Note: the PDK is modified. The flow below ran on IHP SG13G2 with a modified .lib file, in which the cells' delays, pin capacitances and power were randomly rescaled. The results are therefore not those of the original IHP SG13G2. The other PDK files (.lef, .gds, wire RC) are unchanged.

**src/rtl/bit_serializer.sv**
```systemverilog
// rtl/bit_serializer.sv - MSB-first word serializer with sof/eof framing; SER_PARITY_EN appends an even-parity bit
module bit_serializer #(
    parameter int DATAWIDTH = 64
) (
    input  logic                 clk,
    input  logic                 reset,
    input  logic [DATAWIDTH-1:0] data_i,
    input  logic                 valid_i,
    output logic                 ready_o,
    output logic                 x_o,
    output logic                 bit_vld_o,
    output logic                 sof_o,
    output logic                 eof_o
);

    localparam int CW = $clog2(DATAWIDTH);
    localparam logic [CW-1:0] LAST_CNT = CW'(DATAWIDTH - 1);

    typedef enum logic [1:0] {
        IDLE  = 2'd0,
        SHIFT = 2'd1
`ifdef SER_PARITY_EN
        ,
        PARITY = 2'd2
`endif
    } state_t;

    state_t               state;
    state_t               state_nxt;
    logic [CW-1:0]        cnt;
    logic [DATAWIDTH-1:0] shreg;
    logic                 accept;
`ifdef SER_PARITY_EN
    logic                 par_bit;
`endif

    assign accept = valid_i & ready_o;

    // Outputs depend only on registered state, so reset clears them without waiting for clk.
    always_comb begin
        state_nxt = state;
        ready_o   = 1'b0;
        bit_vld_o = 1'b0;
        x_o       = 1'b0;
        sof_o     = 1'b0;
        eof_o     = 1'b0;
        case (state)
            IDLE: begin
                ready_o = 1'b1;
                if (valid_i) state_nxt = SHIFT;
            end
            SHIFT: begin
                bit_vld_o = 1'b1;
                x_o       = shreg[DATAWIDTH-1];
                sof_o     = (cnt == '0);
                if (cnt == LAST_CNT) begin
`ifdef SER_PARITY_EN
                    state_nxt = PARITY;
`else
                    eof_o     = 1'b1;
                    ready_o   = 1'b1;
                    state_nxt = valid_i ? SHIFT : IDLE;
`endif
                end
            end
`ifdef SER_PARITY_EN
            PARITY: begin
                bit_vld_o = 1'b1;
                x_o       = par_bit;
                eof_o     = 1'b1;
                ready_o   = 1'b1;
                state_nxt = valid_i ? SHIFT : IDLE;
            end
`endif
            default: state_nxt = IDLE;
        endcase
    end

    always_ff @(posedge clk or posedge reset) begin
        if (reset) begin
            state <= IDLE;
            cnt   <= '0;
            shreg <= '0;
`ifdef SER_PARITY_EN
            par_bit <= 1'b0;
`endif
        end else begin
            state <= state_nxt;
            if (accept) begin
                shreg <= data_i;
                cnt   <= '0;
`ifdef SER_PARITY_EN
                par_bit <= ^data_i;
`endif
            end else if (state == SHIFT) begin
                shreg <= {shreg[DATAWIDTH-2:0], 1'b0};
                cnt   <= (cnt == LAST_CNT) ? '0 : cnt + 1'b1;
            end
        end
    end

endmodule

```
**config.mk**
```make
export PLATFORM = ihp-sg13g2
export DESIGN_NAME = bit_serializer
export DESIGN_NICKNAME = d
export VERILOG_FILES = /design/src/rtl/bit_serializer.sv
export SDC_FILE = /design/constraint.sdc
export NUM_CORES = 1
export LEC_CHECK = 0
export BUFFER_PORTS_ARGS = -buffer_cell sg13g2_buf_2
export CAP_MARGIN = 20
export CORE_ASPECT_RATIO = 1.75
export CORE_UTILIZATION = 35
export DETAILED_ROUTE_END_ITERATION = 10
export LIB_FILES = /design/modified/sg13g2_stdcell_typ_1p20V_25C.lib
export PLACE_DENSITY = 0.58
export SETUP_SLACK_MARGIN = 0.3
export SYNTH_ARGS = -nofsm -noshare
export SYNTH_HDL_FRONTEND = slang
export SYNTH_SLANG_ARGS = --single-unit
```
**constraint.sdc**
```tcl
create_clock -name clk -period 3.1 [get_ports clk]
set_input_delay 0.155 -clock clk [delete_from_list [all_inputs] [get_ports clk]]
set_output_delay 0.155 -clock clk [all_outputs]
set_load 0.03 [all_outputs]
```
**ihp-sg13g2_excerpts/config.mk**
```make
# Excerpt of ihp-sg13g2/config.mk
# The design's config.mk overrides what is set with ?=.
export DONT_USE_CELLS += \
sg13g2_lgcp_1 \
sg13g2_sighold \
sg13g2_slgcp_1 \
sg13g2_dfrbp_2
export CORE_MARGIN ?= 17.5
export PLACE_DENSITY ?= 0.65
export MIN_ROUTING_LAYER    ?= Metal2
export MAX_ROUTING_LAYER    ?= Metal5
```
**ihp-sg13g2_excerpts/tech.lef**
```lef
# Excerpt of ihp-sg13g2/lef/sg13g2_tech.lef
LAYER Metal2
  TYPE ROUTING ;
  DIRECTION VERTICAL ;
  PITCH 0.48 ;
  WIDTH 0.20 ;
END Metal2
LAYER Metal3
  TYPE ROUTING ;
  DIRECTION HORIZONTAL ;
  PITCH 0.42 ;
  WIDTH 0.20 ;
END Metal3
LAYER Metal4
  TYPE ROUTING ;
  DIRECTION VERTICAL ;
  PITCH 0.48 ;
  WIDTH 0.20 ;
END Metal4
LAYER Metal5
  TYPE ROUTING ;
  DIRECTION HORIZONTAL ;
  PITCH 0.42 ;
  WIDTH 0.20 ;
END Metal5
# Excerpt of ihp-sg13g2/lef/sg13g2_stdcell.lef
SITE CoreSite
  CLASS CORE ;
  SIZE 0.48 BY 3.78 ;
END CoreSite
```
**ihp-sg13g2_excerpts/setRC.tcl**
```tcl
# Excerpt of ihp-sg13g2/setRC.tcl
# kohm/um and pF/um, for estimates until the routed wires are extracted.
set_layer_rc -layer Metal2 -resistance 2.53519E-03 -capacitance 1.69121E-04
set_layer_rc -layer Metal3 -resistance 1.54329E-03 -capacitance 1.82832E-04
set_layer_rc -layer Metal4 -resistance 6.31424E-04 -capacitance 1.66454E-04
set_layer_rc -layer Metal5 -resistance 6.84051E-04 -capacitance 8.57431E-05
set_wire_rc -signal -resistance 2.07259E-03 -capacitance 1.73072E-04
set_wire_rc -clock -resistance 2.48603E-03 -capacitance 1.44812E-04
```
**ihp-sg13g2_excerpts/modified/cells.lib**
```liberty
/* modified .lib (not the original values) */
/* Excerpt of the modified library that the flow read. Cells: for some kinds of gate, the type with
   the most total area after synthesis (run 1). It also covers part of the worst setup path after
   synthesis (run 1). Delay tables are given for some arcs of that path, cut to the rows and columns
   near its slews and loads. Further tables are examples, with their first few index points only.
   Other cells, attributes and tables are omitted. */
/* /design/modified/sg13g2_stdcell_typ_1p20V_25C.lib (modified) */
library (sg13g2_stdcell_typ_1p20V_25C) {
  delay_model : table_lookup;
  capacitive_load_unit (1,pf);
  leakage_power_unit : "1pW";
  time_unit : "1ns";
  voltage_unit : "1V";
  nom_voltage : 1.2;
  power_lut_template (POWER_7x7ds1) {
    variable_1 : input_transition_time;
    variable_2 : total_output_net_capacitance;
  }
  lu_table_template (TIMING_DELAY_7x7ds1) {
    variable_1 : input_net_transition;
    variable_2 : total_output_net_capacitance;
  }
  power_lut_template (passive_POWER_7x1ds1) {
    variable_1 : input_transition_time;
  }
  cell (sg13g2_a22oi_1) {
    area : 10.8486;
    cell_leakage_power : 156.917;
    pin (Y) {
      direction : "output";
      function : "!((A1*A2)+(B1*B2))";
      max_capacitance : 0.3;
      timing () {
        related_pin : "A1";
        timing_sense : negative_unate;
        timing_type : combinational;
        cell_rise (TIMING_DELAY_7x7ds1) {
          index_1 ("0.0186, 0.0966");
          index_2 ("0.001, 0.0234, 0.039");
          values ( \
            "0.0584013, 0.200394, 0.2978", \
            "0.0885902, 0.236364, 0.334174" \
          );
        }
      }
    }
    pin (A1) {
      direction : "input";
      capacitance : 0.0036933;
      rise_capacitance : 0.00366588;
      fall_capacitance : 0.00372071;
    }
    pin (A2) {
      direction : "input";
      capacitance : 0.00368387;
      rise_capacitance : 0.003745;
      fall_capacitance : 0.00362275;
    }
    pin (B1) {
      direction : "input";
      capacitance : 0.00361507;
      rise_capacitance : 0.00377831;
      fall_capacitance : 0.00345183;
    }
    pin (B2) {
      direction : "input";
      capacitance : 0.00358831;
      rise_capacitance : 0.00366376;
      fall_capacitance : 0.00351288;
    }
  }
  cell (sg13g2_and4_1) {
    area : 14.5152;
    cell_leakage_power : 223.306;
    pin (X) {
      direction : "output";
      function : "(A*B*C*D)";
      max_capacitance : 0.3;
      timing () {
        related_pin : "A";
        timing_sense : positive_unate;
        timing_type : combinational;
        cell_rise (TIMING_DELAY_7x7ds1) {
          index_1 ("0.0186, 0.0966, 0.174");
          index_2 ("0.001, 0.0234");
          values ( \
            "0.111507, 0.192717", \
            "0.140983, 0.222865", \
            "0.165056, 0.247837" \
          );
        }
      }
      internal_power () {
        related_pin : "D";
        rise_power (POWER_7x7ds1) {
          index_1 ("0.0186, 0.0966");
          index_2 ("0.001, 0.0234, 0.039");
          values ( \
            "0.0132315, 0.0135429, 0.0135922", \
            "0.0129743, 0.0133658, 0.0134036" \
          );
        }
      }
    }
    pin (A) {
      direction : "input";
      capacitance : 0.00267784;
      rise_capacitance : 0.00266273;
      fall_capacitance : 0.00269295;
    }
    pin (B) {
      direction : "input";
      capacitance : 0.00282024;
      rise_capacitance : 0.00285919;
      fall_capacitance : 0.00278128;
    }
    pin (C) {
      direction : "input";
      capacitance : 0.00281504;
      rise_capacitance : 0.00286452;
      fall_capacitance : 0.00276557;
    }
    pin (D) {
      direction : "input";
      capacitance : 0.00282404;
      rise_capacitance : 0.00288418;
      fall_capacitance : 0.00276389;
    }
  }
  cell (sg13g2_buf_8) {
    area : 23.5872;
    cell_leakage_power : 976.693;
    pin (X) {
      direction : "output";
      function : "A";
      max_capacitance : 2.4;
      timing () {
        related_pin : "A";
        timing_sense : positive_unate;
        timing_type : combinational;
        cell_fall (TIMING_DELAY_7x7ds1) {
          index_1 ("0.0186, 0.0966");
          index_2 ("0.001, 0.1872");
          values ( \
            "0.0762794, 0.155587", \
            "0.12124, 0.202011" \
          );
        }
      }
    }
    pin (A) {
      direction : "input";
      capacitance : 0.00796618;
      rise_capacitance : 0.00809923;
      fall_capacitance : 0.00783313;
    }
  }
  cell (sg13g2_dfrbpq_1) {
    area : 48.9888;
    cell_leakage_power : 954.665;
    pin (Q) {
      direction : "output";
      function : "IQ";
      max_capacitance : 0.3;
      timing () {
        related_pin : "CLK";
        timing_sense : non_unate;
        timing_type : rising_edge;
        cell_fall (TIMING_DELAY_7x7ds1) {
          index_1 ("0.0186, 0.0966, 0.174");
          index_2 ("0.001, 0.0234");
          values ( \
            "0.135771, 0.184024", \
            "0.168867, 0.217231", \
            "0.191116, 0.239454" \
          );
        }
      }
    }
    pin (CLK) {
      direction : "input";
      capacitance : 0.0025758;
      rise_capacitance : 0.0027615;
      fall_capacitance : 0.00235916;
      internal_power () {
        rise_power (passive_POWER_7x1ds1) {
          index_1 ("0.0186, 0.0966, 0.174");
          values ( \
            "0.0131457, 0.012686, 0.0127174" \
          );
        }
      }
    }
    pin (D) {
      direction : "input";
      capacitance : 0.00132025;
      rise_capacitance : 0.00131086;
      fall_capacitance : 0.00132964;
    }
    pin (RESET_B) {
      direction : "input";
      capacitance : 0.00473059;
      rise_capacitance : 0.00473983;
      fall_capacitance : 0.00472289;
    }
    ff (IQ,IQN) {
      clear : "RESET_B'";
      clocked_on : "CLK";
      next_state : "D";
    }
  }
  cell (sg13g2_inv_1) {
    area : 5.4432;
    cell_leakage_power : 103.325;
    pin (Y) {
      direction : "output";
      function : "!(A)";
      max_capacitance : 0.3;
      timing () {
        related_pin : "A";
        timing_sense : negative_unate;
        timing_type : combinational;
        cell_rise (TIMING_DELAY_7x7ds1) {
          index_1 ("0.0186, 0.0966");
          index_2 ("0.001, 0.0234");
          values ( \
            "0.0281736, 0.116309", \
            "0.0545718, 0.174509" \
          );
        }
      }
    }
    pin (A) {
      direction : "input";
      capacitance : 0.00349829;
      rise_capacitance : 0.00356142;
      fall_capacitance : 0.00343517;
    }
  }
  cell (sg13g2_mux2_1) {
    area : 18.144;
    cell_leakage_power : 376.899;
    pin (X) {
      direction : "output";
      function : "(!S*A0)+(S*A1)";
      max_capacitance : 0.3;
      timing () {
        related_pin : "A0";
        timing_sense : positive_unate;
        timing_type : combinational;
        cell_rise (TIMING_DELAY_7x7ds1) {
          index_1 ("0.0186, 0.0966, 0.174");
          index_2 ("0.001, 0.0234, 0.039");
          values ( \
            "0.115866, 0.219437, 0.284538", \
            "0.16795, 0.272008, 0.337251", \
            "0.203392, 0.308761, 0.374213" \
          );
        }
      }
      internal_power () {
        related_pin : "S";
        rise_power (POWER_7x7ds1) {
          index_1 ("0.0186, 0.0966, 0.174");
          index_2 ("0.001, 0.0234, 0.039");
          values ( \
            "0.00998445, 0.0104031, 0.0104334", \
            "0.00988397, 0.0102814, 0.0103456", \
            "0.00984965, 0.0101692, 0.010237" \
          );
        }
      }
    }
    pin (A0) {
      direction : "input";
      capacitance : 0.00344788;
      rise_capacitance : 0.00350053;
      fall_capacitance : 0.00339522;
    }
    pin (A1) {
      direction : "input";
      capacitance : 0.00357692;
      rise_capacitance : 0.00362936;
      fall_capacitance : 0.00352448;
    }
    pin (S) {
      direction : "input";
      capacitance : 0.00626238;
      rise_capacitance : 0.00631977;
      fall_capacitance : 0.006205;
    }
  }
  cell (sg13g2_nand4_1) {
    area : 10.8864;
    cell_leakage_power : 162.082;
    pin (Y) {
      direction : "output";
      function : "!(A*B*C*D)";
      max_capacitance : 0.3;
      timing () {
        related_pin : "D";
        timing_sense : negative_unate;
        timing_type : combinational;
        cell_fall (TIMING_DELAY_7x7ds1) {
          index_1 ("0.0186, 0.0966, 0.174");
          index_2 ("0.001, 0.0234, 0.039");
          values ( \
            "0.107843, 0.339157, 0.498471", \
            "0.141432, 0.37698, 0.536764", \
            "0.16445, 0.407467, 0.567949" \
          );
        }
      }
    }
    pin (A) {
      direction : "input";
      capacitance : 0.00333039;
      rise_capacitance : 0.00336687;
      fall_capacitance : 0.00329391;
    }
    pin (B) {
      direction : "input";
      capacitance : 0.00349199;
      rise_capacitance : 0.0036041;
      fall_capacitance : 0.00337988;
    }
    pin (C) {
      direction : "input";
      capacitance : 0.00351372;
      rise_capacitance : 0.00364057;
      fall_capacitance : 0.00338688;
    }
    pin (D) {
      direction : "input";
      capacitance : 0.00347923;
      rise_capacitance : 0.00362067;
      fall_capacitance : 0.00333781;
    }
  }
  cell (sg13g2_nor2_1) {
    area : 7.2576;
    cell_leakage_power : 97.8497;
    pin (Y) {
      direction : "output";
      function : "!(A+B)";
      max_capacitance : 0.3;
    }
    pin (A) {
      direction : "input";
      capacitance : 0.00367922;
      rise_capacitance : 0.00364474;
      fall_capacitance : 0.00371371;
    }
    pin (B) {
      direction : "input";
      capacitance : 0.00353206;
      rise_capacitance : 0.00362125;
      fall_capacitance : 0.00344286;
    }
  }
  cell (sg13g2_nor4_1) {
    area : 10.8864;
    pin (Y) {
      direction : "output";
      function : "!(A+B+C+D)";
      max_capacitance : 0.3;
      timing () {
        related_pin : "D";
        timing_sense : negative_unate;
        timing_type : combinational;
        cell_rise (TIMING_DELAY_7x7ds1) {
          index_1 ("0.0966, 0.174, 0.3294");
          index_2 ("0.001, 0.0234, 0.039");
          values ( \
            "0.085209, 0.325882, 0.489878", \
            "0.102116, 0.350003, 0.51386", \
            "0.126584, 0.401331, 0.566226" \
          );
        }
      }
    }
    pin (A) {
      direction : "input";
      capacitance : 0.00361397;
      rise_capacitance : 0.0035724;
      fall_capacitance : 0.00365552;
    }
    pin (B) {
      direction : "input";
      capacitance : 0.00363363;
      rise_capacitance : 0.00362258;
      fall_capacitance : 0.00364467;
    }
    pin (C) {
      direction : "input";
      capacitance : 0.00359652;
      rise_capacitance : 0.00361327;
      fall_capacitance : 0.00357976;
    }
    pin (D) {
      direction : "input";
      capacitance : 0.00342743;
      rise_capacitance : 0.0035386;
      fall_capacitance : 0.00331628;
    }
  }
  cell (sg13g2_o21ai_1) {
    area : 9.072;
    cell_leakage_power : 211.489;
    pin (Y) {
      direction : "output";
      function : "!((A1+A2)*B1)";
      max_capacitance : 0.3;
      timing () {
        related_pin : "A1";
        timing_sense : negative_unate;
        timing_type : combinational;
        cell_rise (TIMING_DELAY_7x7ds1) {
          index_1 ("0.0186, 0.0966, 0.174");
          index_2 ("0.001, 0.0234");
          values ( \
            "0.0608258, 0.203501", \
            "0.086767, 0.232989", \
            "0.103634, 0.258226" \
          );
        }
      }
    }
    pin (A1) {
      direction : "input";
      capacitance : 0.00394471;
      rise_capacitance : 0.00405309;
      fall_capacitance : 0.00383634;
    }
    pin (A2) {
      direction : "input";
      capacitance : 0.0039085;
      rise_capacitance : 0.00412722;
      fall_capacitance : 0.00368978;
    }
    pin (B1) {
      direction : "input";
      capacitance : 0.00375527;
      rise_capacitance : 0.00386056;
      fall_capacitance : 0.00364998;
    }
  }
}
```
(results with the modified .lib)
# == After elaboration in Yosys (flattened, before gate mapping) ==
# Cells that the tools add are included.
# W data, S select, Z words.
# op_classes
n_addsub,1
mul,0
div,0
n_lt_le_gt_ge,0
n_eq_ne,4
shifts,0
mux,15
bitwise_logic,1
reduce_logical,4
# ops
operator,count
$mux W64,2
$mux W6,3
$add A6 B1 Y6 const B,1
$eq A6 B6 Y1 const B,1
$logic_not A6 Y1,1
$mux W1,6
$mux W2,2
$pmux W2 S2,1
$eq A2 B1 Y1 const B,1
$logic_not A2 Y1,1
$ne A2 B1 Y1 const B,1
$ne A2 B2 Y1 const B,1
$pmux W1 S2,1
$reduce_and A2 Y1,1
$reduce_bool A2 Y1,1
$and A1 B1 Y1,1
# word_totals
ff_bits,72
latchBits,0
ram_bits,0
mem_bits_ro,0
input_bits,67
output_inout_bits,5
word_cells,28
mem_count,0

# == Longest topological paths before layout ==
# Gate-level depths: netlist (run 1).
# logic_depth
word_depth,5
depth_mapped,6
mapped_depth_nobuf,3

# == Worst setup path before layout (run 1) ==
# Ideal clock, no wire load.
# synth_path
kind,register -> output
from,register cnt[2]
to,output port sof_o
arrival_ns,1.001
required_time_ns,2.945
path_slack_ns,1.944
stages_incl_launch_ff,6
cell_sequence,dfrbpq_1 buf_8 buf_2 inv_1 nand4_1 nor4_1
# synth_via
elab_chain_len,2
# synth_rtl
item,line,rtl
"start, declared",30,logic [CW-1:0] cnt;
"start signal, assigned",97,cnt <= (cnt == LAST_CNT) ? '0 : cnt + 1'b1;
$logic_not A6 Y1,55,sof_o = (cnt == '0);
$mux W1,47,case (state)
"end, declared",12,"output logic sof_o,"
# No other way between the ends.

# == Worst setup path in the final report (run 1) ==
# layout_path
from,register cnt[0]
to,output port ready_o
# layout_via
elab_chain_len,3
# layout_rtl
item,line,rtl
$eq A6 B6 Y1,56,if (cnt == LAST_CNT) begin
$mux W1,56,
$pmux W1 S2,47,
"end, declared",9,"output logic ready_o,"
# No other way between the ends.

# == Cells and area after synthesis (run 1), for the excerpt's cell types ==
# synth_cell_usage
cell_type,count,total_area_um2
dfrbpq_1,71,3478.2
mux2_1,64,1161.2
and4_1,65,943.5
a22oi_1,63,683.5
o21ai_1,70,635.0
inv_1,68,370.1
buf_8,15,353.8
nand4_1,6,65.3
nor2_1,3,21.8
nor4_1,1,10.9
types not in the excerpt (12),59,575.2
all cells,485,8298.5

# == Cell delays on the worst setup path before layout (run 1) ==
# Ideal clock, no wire load.
# synth_path_start
kind,register -> output
launch_clk_at_ns,0.0000
# synth_arcs
cell_type,pins,edges,in_slew_ns,fanout,load_pF,cell_delay_ns
dfrbpq_1,CLK -> Q,rise -> fall,0.0000,1,0.0078,0.1426
buf_8,A -> X,fall -> fall,0.0300,4,0.0106,0.0869
buf_2,A -> X,fall -> fall,0.0243,10,0.0270,0.1195
inv_1,A -> Y,fall -> rise,0.0648,3,0.0113,0.0930
nand4_1,D -> Y,rise -> fall,0.0837,1,0.0033,0.1602
nor4_1,D -> Y,fall -> rise,0.1082,1,0.0300,0.3989
# synth_capture
arrival_ns,1.0010
required_time_ns,2.9450
path_slack_ns,1.9440

(results with the modified .lib)
==> impl_metrics.yaml, run 1 <==
outcome:
  status: "complete, but fails checks"
  violations: "max-fanout violations"
placement:
  dp_cells: 588
  place_ws_ns: 1.083
  gp_congestion: 0.4906
  hpwl_um: 13360
  io_buffer_count: 71
synthesis:
  yosys_warnings: 1
  synth_xor_area_share_pct: 0
  synth_compound_area_share_pct: 16.89
  syn-mean-instance-area_sq_um: 17.12
  synth_mux_area_share_pct: 13.99
  synth_comb_area_leader: "compound AO/OA/AOI/OAI gates"
  yosysSeqAreaShare_pct: 41.91
  synth-simple-area-share_pct: 13.49
  syn_inst: 485
  ys_seq_elements: 71
  syn_nets: 552
  synth_area_sq_um: 8301
  synth_cell_types: 22
sta:
  fin_crit_sh_pct: 57.59
  drv_fanout: 1
  fmax_mhz: 560.1
  worst_clock_skew_ns: 0.007933
  hold_viol_final: 0
  setup_viol: 0
  fin_ws_ns: 1.315
  max_slew_margin_pct: 83.56
  fin_crit_ns: 1.785
  tightest_slew_ns: 0.4123
  rsz0062_at_grt: "no"
  finalSetupTns_ns: 0
  slew_viol_final: 0
drt:
  wire_per_inst_um: 28.62
  first_iter_violations: 175
  drc: 0
  firstDrtPassIters: 4
  vias: 3988
  wl_um: 17570
  vias_per_cell: 6.495
  ant_nets: 0
grt:
  grt_max_degree: 17
  grt_overflow: 0
  grt_pass1_vias: 4177
  grt_use_total_pct: 6.704
  grt_pass1_wl_um: 27900
  antenna_found_initial: 0
critical_path:
  cp.arrival_ns: 1.63
  reg2reg_slack_ns: 1.39
  critPathLaunchType: "flop"
  rr_startpoint: "cnt[2]$_DFFE_PP0P_"
  crit_path_end_kind: "output pin"
  r2r_cells: 7
  crit_type: "reg2out"
  required_ns: 2.94
  cp_max_fo: 8
  regToRegEndpoint: "shreg[35]$_DFFE_PP0P_"
die:
  start_util_pct: 35.82
  nWellTaps: 0
  die_h_um: 238.7
  coreArea_sq_um: 23180
  rows: 53
  ioPinCount: 72
  die_area_sq_um: 36150
  die_width_um: 151.4
flow_run:
  maxCapViolCount: 0
clocking:
  clkTransAtPathRegs_ns: 0.03
  post_cts_resize_count: 0
  cts_setup_buffers: 0
  worstSkewPairLatency_ns: 0.36
  htree_num_levels: 4
  cts_buffers: 17
  cts_tree: "built"
  cts_root_buffer: "buf_8"
  cts_sinks: 71
  cts_hold_buf: 0
  cts_max_path_buffers: 2
cells_and_area:
  layout.nets: 674
  drive_above_1_share_pct: 15.96
  seqCellArea_sq_um: 3478
  fillCellCount: 1457
  multi_input_area_sq_um: 3685
  diodes: 0
  fin_util_pct: 41.66
  layoutNonFillerInstCount: 614
  area_delta_synth_final_pct: 16.31
worst_hold_path:
  whs_path_depth: 3
  holdCritPathClass: "in2reg"
  hp-start: "data_i[0]"
  min_to: "shreg[0]$_DFFE_PP0P_"
power:
  power_mw: 4.001
  peakVddDrop_mv: 4.289
  p_switching_mw: 0.9325
  power_frac_clock_pct: 25.4
  leakage_nw: 1694
  swShare_pct: 23.31
  powerDensity_nw_per_um2: 414.4
  p_int_mw: 3.067
  p_seq_share_pct: 54.1
  combPwrFrac_pct: 20.6
## area by class of cell
| type | count | area share [%] |
|---|---|---|
| multi-input cells | 289 | 38.17 |
| clock buffers | 26 | 8.607 |
| repair buffers | 160 | 13.36 |
| inverters | 68 | 3.834 |
| flip-flops and latches | 71 | 36.03 |
## sequential cells by signal, indices dropped and copies added (netlist names)
| name | cells |
|---|---|
| shreg | 64 |
| cnt | 6 |
| state | 1 |
## stage by stage
stage               cell area (sq um)  hold WS, ns
detailed placement               8823       0.2773
finish                           9654      0.01908
floorplan                        8301       0.2673
CTS                              9654    0.0007191
global placement                 8823       0.2751
global route                     9654     0.007812
## how the worst max path moves through the flow
stage                  startpoint  cells past startpoint                    to  slack, ns
6_report       cnt[0]$_DFFE_PP0P_                      5               ready_o       1.31
3_5_place_dp              valid_i                      9  shreg[1]$_DFFE_PP0P_       1.08
5_1_grt        cnt[0]$_DFFE_PP0P_                      5               ready_o       1.17
4_1_cts        cnt[0]$_DFFE_PP0P_                      5               ready_o       1.30
3_3_place_gp              valid_i                      9  shreg[1]$_DFFE_PP0P_       1.15
2_1_floorplan               reset                      1    cnt[0]$_DFFE_PP0P_       1.23
## cells in the final DEF (no fill, tap or decap)
cell type,Yosys,final
buf_1,14,89
a21oi_1,5,5
nand2_1,4,4
nand3_1,1,1
a21o_1,3,3
nor2b_1,1,1
and4_1,65,65
nand4_1,6,6
mux2_1,64,64
buf_2,23,80
a22oi_1,63,63
and2_1,1,1
buf_8,15,1
dfrbpq_1,71,71
o21ai_1,70,70
nor4_1,1,1
nand2b_1,1,1
buf_16,1,16
nor2_1,3,3
and3_2,1,1
inv_1,68,68
## worst max-delay path: stages (launching register included)
cell	delay, ns
dfrbpq_1	0.17
buf_1	0.21
and3_2	0.22
nand4_1	0.36
nand2_1	0.14
buf_2	0.18
## cell usage after synthesis (all sizes together)
library cell  instances  area (sq um)
nand2                 4         29.03
nand4                 6         65.32
a22oi                63         683.5
nand3                 1         9.072
o21ai                70         635.0
buf                  57         767.5
nor2                  3         21.77
a21o                  3         38.10
a21oi                 5         45.36
nand2b                1         9.072
and3                  1         12.70
mux2                 64          1161
and2                  1         9.072
nor2b                 1         9.072
and4                 65         943.5
inv                  68         370.1
dfrbpq               71          3478
nor4                  1         10.89
## logic make-up (layout without fill, tap and decap cells)
kind of cell           after synthesis  count (layout)
AO/OA/AOI/OAI                      141             141
buffers and inverters              125             254
AND/OR/NAND/NOR                     84              84
flip-flops                          71              71
multiplexers                        64              64
## metal layers
layer	global-route usage (%)	up-vias	wire length (um)
Metal5	0	-	0
Metal2	17.64	1854	9777
Metal4	0	0	182
Metal1	-	2089	-
Metal3	10.09	45	7611
## power by group through the flow
stage	Combinational [mW]	Sequential (mW)	Clock, mW
final	0.823	2.16	1.01
after global placement	0.798	2.18	0
after CTS	0.824	2.17	1.03
after global routing	0.915	2.19	1.07
after floorplan	0.693	2.15	0
after detailed placement	0.819	2.18	0
Power figures use the tool's default switching activity.
==> run 2, diff against run 1 <==
--- a/config.mk
+++ b/config.mk
@@ -5,13 +5,14 @@
 export SDC_FILE = /design/constraint.sdc
 export NUM_CORES = 1
 export LEC_CHECK = 0
+export ABC_AREA = 1
 export BUFFER_PORTS_ARGS = -buffer_cell sg13g2_buf_2
 export CAP_MARGIN = 20
 export CORE_ASPECT_RATIO = 1.75
 export CORE_UTILIZATION = 35
 export DETAILED_ROUTE_END_ITERATION = 10
 export LIB_FILES = /design/modified/sg13g2_stdcell_typ_1p20V_25C.lib
-export PLACE_DENSITY = 0.58
+export PLACE_DENSITY = 0.6
 export SETUP_SLACK_MARGIN = 0.3
 export SYNTH_ARGS = -nofsm -noshare
 export SYNTH_HDL_FRONTEND = slang
==> constraint.sdc (replaced) <==
create_clock -name clk -period 1.5 [get_ports clk]
set_input_delay 0.075 -clock clk [delete_from_list [all_inputs] [get_ports clk]]
set_output_delay 0.075 -clock clk [all_outputs]
set_load 0.03 [all_outputs]
(results with the modified .lib)
==> impl_metrics.yaml, run 2 <==
critical_path:
  required_ns: 1.42
  crit_path_end_kind: "output pin"
  critPathLaunchType: "flop"
  crit_type: "reg2out"
  cp.arrival_ns: 1.19
  cp_max_fo: 3
cells_and_area:
  reg_top3: "shreg x64, cnt x6, state x1"
  drive_above_1_share_pct: 26.04
  layout.nets: 832
  diodes: 0
  regMostFlops: "shreg"
  final_cell_mix: "nand2_1, nor2b_1, buf_2, inv_1, dfrbpq_1"
  final_common_cell: "nand2_1"
  area_delta_synth_final_pct: 35.36
  largest_register_ffs: 64
clocking:
  cts_sinks: 71
  clkTransAtPathRegs_ns: 0.03
  cts_buffers: 17
  cts_tree: "built"
  htree_num_levels: 4
  worstSkewPairLatency_ns: 0.36
  cts_max_path_buffers: 2
  cts_root_buffer: "buf_8"
drt:
  first_iter_violations: 233
  firstDrtPassIters: 4
  wl_um: 16440
  vias: 4149
  vias_per_cell: 5.374
  ant_nets: 0
  drc: 0
  wire_per_inst_um: 21.30
outcome:
  violations: "max-fanout violations"
  status: "complete, but fails checks"
synthesis:
  synth_cell_types: 22
  synth.top_cell.area_share_pct: 42.45
  syn-mean-instance-area_sq_um: 13.75
  yosysMostFrequentCell: "nand2_1"
  ys_seq_elements: 71
  synth_area_sq_um: 8194
  syn_nets: 663
  yosys-top-cells-area: "dfrbpq_1, nor2b_1, nand2_1"
  yosys-top-cells-count: "nand2_1, nor2b_1, inv_1, dfrbpq_1, nor3_1"
  yosysTopAreaCell: "dfrbpq_1"
  yosysSeqAreaShare_pct: 42.45
  ys.flop_type: "dfrbpq_1"
  syn_inst: 596
  yosys_warnings: 1
power:
  powerDensity_nw_per_um2: 766.1
  leakage_nw: 1538
  peakVddDrop_mv: 7.993
die:
  coreArea_sq_um: 23080
  die_h_um: 237.4
  ioPinCount: 72
  rows: 53
  die_area_sq_um: 35770
  die_width_um: 150.7
  start_util_pct: 35.50
  nWellTaps: 0
sta:
  rsz0062_at_grt: "yes"
  fin_crit_ns: 1.260
  fin_crit_sh_pct: 84.01
  setup_viol: 0
  max_slew_margin_pct: 88.40
  worst_clock_skew_ns: 0.005426
  fmax_mhz: 793.6
  hold_viol_final: 0
  fin_ws_ns: 0.2399
  drv_fanout: 1
  finalSetupTns_ns: 0
  slew_viol_final: 0
  tightest_slew_ns: 0.2908
grt:
  grt_use_total_pct: 6.348
  grt_pass1_wl_um: 25680
  grt_max_degree: 17
  grt_overflow: 0
  grt_pass1_vias: 4231
  antenna_found_initial: 0
worst_hold_path:
  holdCritPathClass: "in2reg"
placement:
  gp_congestion: 0.4792
  io_buffer_count: 71
  place_ws_ns: 0.09229
  hpwl_um: 12310
flow_run:
  maxCapViolCount: 0
-- run 2: cell count changes in the layout (fill, tap and decap cells not counted), sizes merged, moves of 15 or more --
cell	previous run	this run
nor2b	1	128
nand2	4	130
nor3	0	67
and4	65	0
mux2	64	0
a22oi	63	1
dlygate4sd3	0	18
buf	186	201
-- run 2: what timing repair did --
item                                   in CTS  in global routing
setup endpoints to repair                  54                 70
resized for setup                          39                 93
hold buffers                               18                  0
pin swaps                                   4                 49
endpoints found under the hold margin      18                  0
setup buffers                              10                  8
-- run 2: area by class of cell --
type / instances / area, sq um
clock buffer: 26 / 831.0
fill: 1419 / 11990
inverter: 74 / 422.8
multi-input combinational: 408 / 3794
sequential: 71 / 3485
timing repair buffer: 193 / 2558
-- run 2: path summary, 6_finish.rpt --
kind	startpoint	to	slack, ns	cells past startpoint
worst max-delay path	cnt[2]$_DFFE_PP0P_	eof_o	0.24	5
worst min-delay path	data_i[33]	shreg[33]$_DFFE_PP0P_	0.01	5
worst max register to register	cnt[2]$_DFFE_PP0P_	shreg[32]$_DFFE_PP0P_	0.29	7
worst min register to register	cnt[0]$_DFFE_PP0P_	cnt[0]$_DFFE_PP0P_	0.31	1
max in group asynchronous	reset	shreg[8]$_DFFE_PP0P_	0.98	4
min in group asynchronous	reset	shreg[40]$_DFFE_PP0P_	0.05	2
-- run 2: critical path, stage by stage (launching register included) --
cell      delay, ns
dfrbpq_2       0.17
nand3_1        0.19
nor3_2         0.13
buf_1          0.12
nor2b_2        0.10
buf_8          0.11
-- run 2: layer usage --
metal / track usage, % / routed length (um)
Metal4: 0.1259 / 549
Metal3: 8.976 / 6623
Metal2: 17.13 / 9269
Metal5: 0 / 0
-- run 2: power by group --
part           total [mW]  internal (mW)  switching (mW)
Sequential           4.56           4.30           0.261
Combinational        1.84          0.912           0.928
Clock                2.09           1.44           0.650
Total                8.50           6.66            1.84
-- run 2: kinds of logic (layout without fill, tap and decap cells) --
logic type	count (synthesis)	count (layout)	share of synthesized area, %
and+or+nand+nor	337	337	34.54
AOI/OAI and AO/OA	70	70	7.772
buffers and inverters	117	293	15.06
xor gates and xnor gates	1	1	0.1771
DFF	71	71	42.45
-- run 2: through the flow --
step	total power, mW	std cells	hold slack [ns]	instance area [sq um]	utilization (%)
CTS	8.193	764	0.00007488	10170	44.06
finish	8.497	772	0.01251	11090	48.06
global placement	5.886	709	0.2741	8793	38.10
floorplan	5.732	596	0.2114	8196	-
global route	8.855	772	-0.0004781	11090	48.06
detailed placement	5.958	710	0.2786	8800	38.13
==> run 3, diff against run 2 <==
--- a/config.mk
+++ b/config.mk
@@ -5,14 +5,14 @@
 export SDC_FILE = /design/constraint.sdc
 export NUM_CORES = 1
 export LEC_CHECK = 0
-export ABC_AREA = 1
+export ABC_AREA = 0
 export BUFFER_PORTS_ARGS = -buffer_cell sg13g2_buf_2
 export CAP_MARGIN = 20
 export CORE_ASPECT_RATIO = 1.75
 export CORE_UTILIZATION = 35
 export DETAILED_ROUTE_END_ITERATION = 10
 export LIB_FILES = /design/modified/sg13g2_stdcell_typ_1p20V_25C.lib
-export PLACE_DENSITY = 0.6
+export PLACE_DENSITY = 0.58
 export SETUP_SLACK_MARGIN = 0.3
 export SYNTH_ARGS = -nofsm -noshare
 export SYNTH_HDL_FRONTEND = slang
==> constraint.sdc (replaced) <==
create_clock -name clk -period 1.2 [get_ports clk]
set_input_delay 0.06 -clock clk [delete_from_list [all_inputs] [get_ports clk]]
set_output_delay 0.06 -clock clk [all_outputs]
set_load 0.03 [all_outputs]
(results with the modified .lib)
==> impl_metrics.yaml, run 3 (synthesis gave the netlist of run 1 again) <==
critical_path:
  cp_max_fo: 4
  crit_path_end_kind: "flop"
  regToRegEndpoint: "cnt[3]$_DFFE_PP0P_"
  critPathLaunchType: "flop"
  crit_path_start: "cnt[2]$_DFFE_PP0P_"
  cp-endpoint: "cnt[3]$_DFFE_PP0P_"
  rr_startpoint: "cnt[2]$_DFFE_PP0P_"
  required_ns: 1.46
  r2r_cells: 10
  reg2reg_slack_ns: -0.12
  crit_type: "reg2reg"
  cp.arrival_ns: 1.57
die:
  coreArea_sq_um: 23180
  rows: 53
  nWellTaps: 0
  die_h_um: 238.7
  die_width_um: 151.4
  start_util_pct: 35.82
  ioPinCount: 72
  die_area_sq_um: 36150
sta:
  hold-worst-slack_ns: 0.02268
  tightest_slew_ns: 0.2385
  fmax_mhz: 759.6
  rsz0062_at_grt: "yes"
  drv_fanout: 1
  hold_viol_final: 0
  setup_viol: 38
  fin_crit_sh_pct: 109.7
  fin_ws_ns: -0.1165
  fin_crit_ns: 1.317
  max_slew_margin_pct: 90.49
  worst_clock_skew_ns: 0.004992
  slew_viol_final: 0
power:
  swShare_pct: 23.10
  combPwrFrac_pct: 24.8
  p_int_mw: 8.434
  power_mw: 10.97
  p_seq_share_pct: 51.6
  p_switching_mw: 2.534
  leakage_nw: 1581
  peakVddDrop_mv: 12.99
  powerDensity_nw_per_um2: 991.2
  power_frac_clock_pct: 23.6
outcome:
  status: "complete, but fails checks"
  violations: "max-fanout violations, negative setup slack"
cells_and_area:
  diodes: 0
  stdcell_area_sq_um: 11070
  final_common_cell: "buf_2"
  area_delta_synth_final_pct: 33.33
  reg_top3: "shreg x64, cnt x6, state x1"
  fin_util_pct: 47.76
  regMostFlops: "shreg"
  drive_above_1_share_pct: 28.12
  final_cell_mix: "buf_2, o21ai_1, dfrbpq_1"
  largest_register_ffs: 64
  layout.nets: 725
  fillCellCount: 1358
drt:
  drc: 0
  ant_nets: 0
  wl_metal3_um: 7555
  wl_um: 18420
  wl_metal2_um: 10130
  route.metal4.wl_um: 729
  vias_per_cell: 6.406
  top_layer: "Metal4"
  first_iter_violations: 222
  firstDrtPassIters: 4
  vias: 4260
  wire_per_inst_um: 27.70
grt:
  grt_pass1_wl_um: 28350
  grt_max_degree: 17
  grt_overflow: 0
  antenna_found_initial: 0
  grt_pass1_vias: 4269
  grt_use_total_pct: 6.851
clocking:
  worstSkewPairLatency_ns: 0.36
  cts_tree: "built"
  cts_sinks: 71
  cts_max_path_buffers: 2
  cts_root_buffer: "buf_8"
  htree_num_levels: 4
  clkTransAtPathRegs_ns: 0.03
  cts_buffers: 17
placement:
  io_buffer_count: 71
  gp_congestion: 0.4943
  place_area_sq_um: 9284
  hpwl_um: 13750
worst_hold_path:
  whs_path_depth: 4
  holdCritPathClass: "in2reg"
flow_run:
  maxCapViolCount: 0
[run 3: changes by cell type in the layout (fill, tap and decap cells not counted), sizes merged, moves of 5 or more]
cell / previous run / this run
o21ai: 64 / 70
and4: 0 / 65
nor2: 8 / 3
mux2: 0 / 64
buf: 201 / 232
dlygate4sd3: 18 / 5
nand4: 0 / 6
nor2b: 128 / 1
nor3: 67 / 0
a22oi: 1 / 63
nand2: 130 / 4
inv: 74 / 68
[run 3: what timing repair did]
action,CTS,global route
pin swaps,6,6
endpoints found under the setup margin,72,73
setup buffers,15,7
endpoints found under the hold margin,4,1
hold buffers,4,1
gates resized for setup,71,31
[run 3: worst max-delay path, cell delays in order, from the launching register on]
cell and delay, ns:
dfrbpq_2 0.19, buf_8 0.10, nand3_1 0.17, buf_1 0.15, buf_1 0.11, buf_1 0.10, buf_1 0.11, buf_1 0.10
buf_2 0.10, a21oi_2 0.08, nor2_1 0.03
[run 3: layer usage]
layer / track usage (%) / up-vias
Metal4: 0 / 0
Metal2: 18.34 / 1952
Metal5: 0 / -
Metal3: 10.07 / 113
Metal1: - / 2195
[run 3: power groups by stage]
| stage | logic, mW | clock network, mW | registers (mW) |
|---|---|---|---|
| 2_1_floorplan | 1.83 | 0 | 5.54 |
| 3_3_place_gp | 2.13 | 0 | 5.68 |
| 3_5_place_dp | 2.18 | 0 | 5.69 |
| 4_1_cts | 2.49 | 2.63 | 5.66 |
| 5_1_grt | 2.97 | 2.74 | 5.74 |
| 6_report | 2.72 | 2.59 | 5.67 |
[run 3: final cells by class]
type | count | area [sq um] | share of cell area, %
repair buffers | 211 | 2656 | 24.00
multi-input cells | 289 | 3710 | 33.52
inverters | 68 | 381.0 | 3.443
flip-flops and latches | 71 | 3489 | 31.52
clock buffers | 26 | 831.0 | 7.508
[run 3: worst min-delay path by stage]
stage / to / from
4_1_cts: shreg[43]$_DFFE_PP0P_ / data_i[43]
3_5_place_dp: shreg[1]$_DFFE_PP0P_ / shreg[0]$_DFFE_PP0P_
6_report: shreg[17]$_DFFE_PP0P_ / data_i[17]
3_3_place_gp: shreg[59]$_DFFE_PP0P_ / shreg[58]$_DFFE_PP0P_
5_1_grt: shreg[15]$_DFFE_PP0P_ / data_i[15]
2_1_floorplan: shreg[0]$_DFFE_PP0P_ / data_i[0]
[run 3: per-stage QoR]
step	instances	worst slack, ns	setup TNS, ns
after floorplan	485	0.2264	0
after global routing	665	-0.2145	-4.427
after detailed placement	612	0.04193	0
after global placement	612	0.06109	0
final	665	-0.1165	-0.9738
after CTS	657	-0.02853	-0.06209
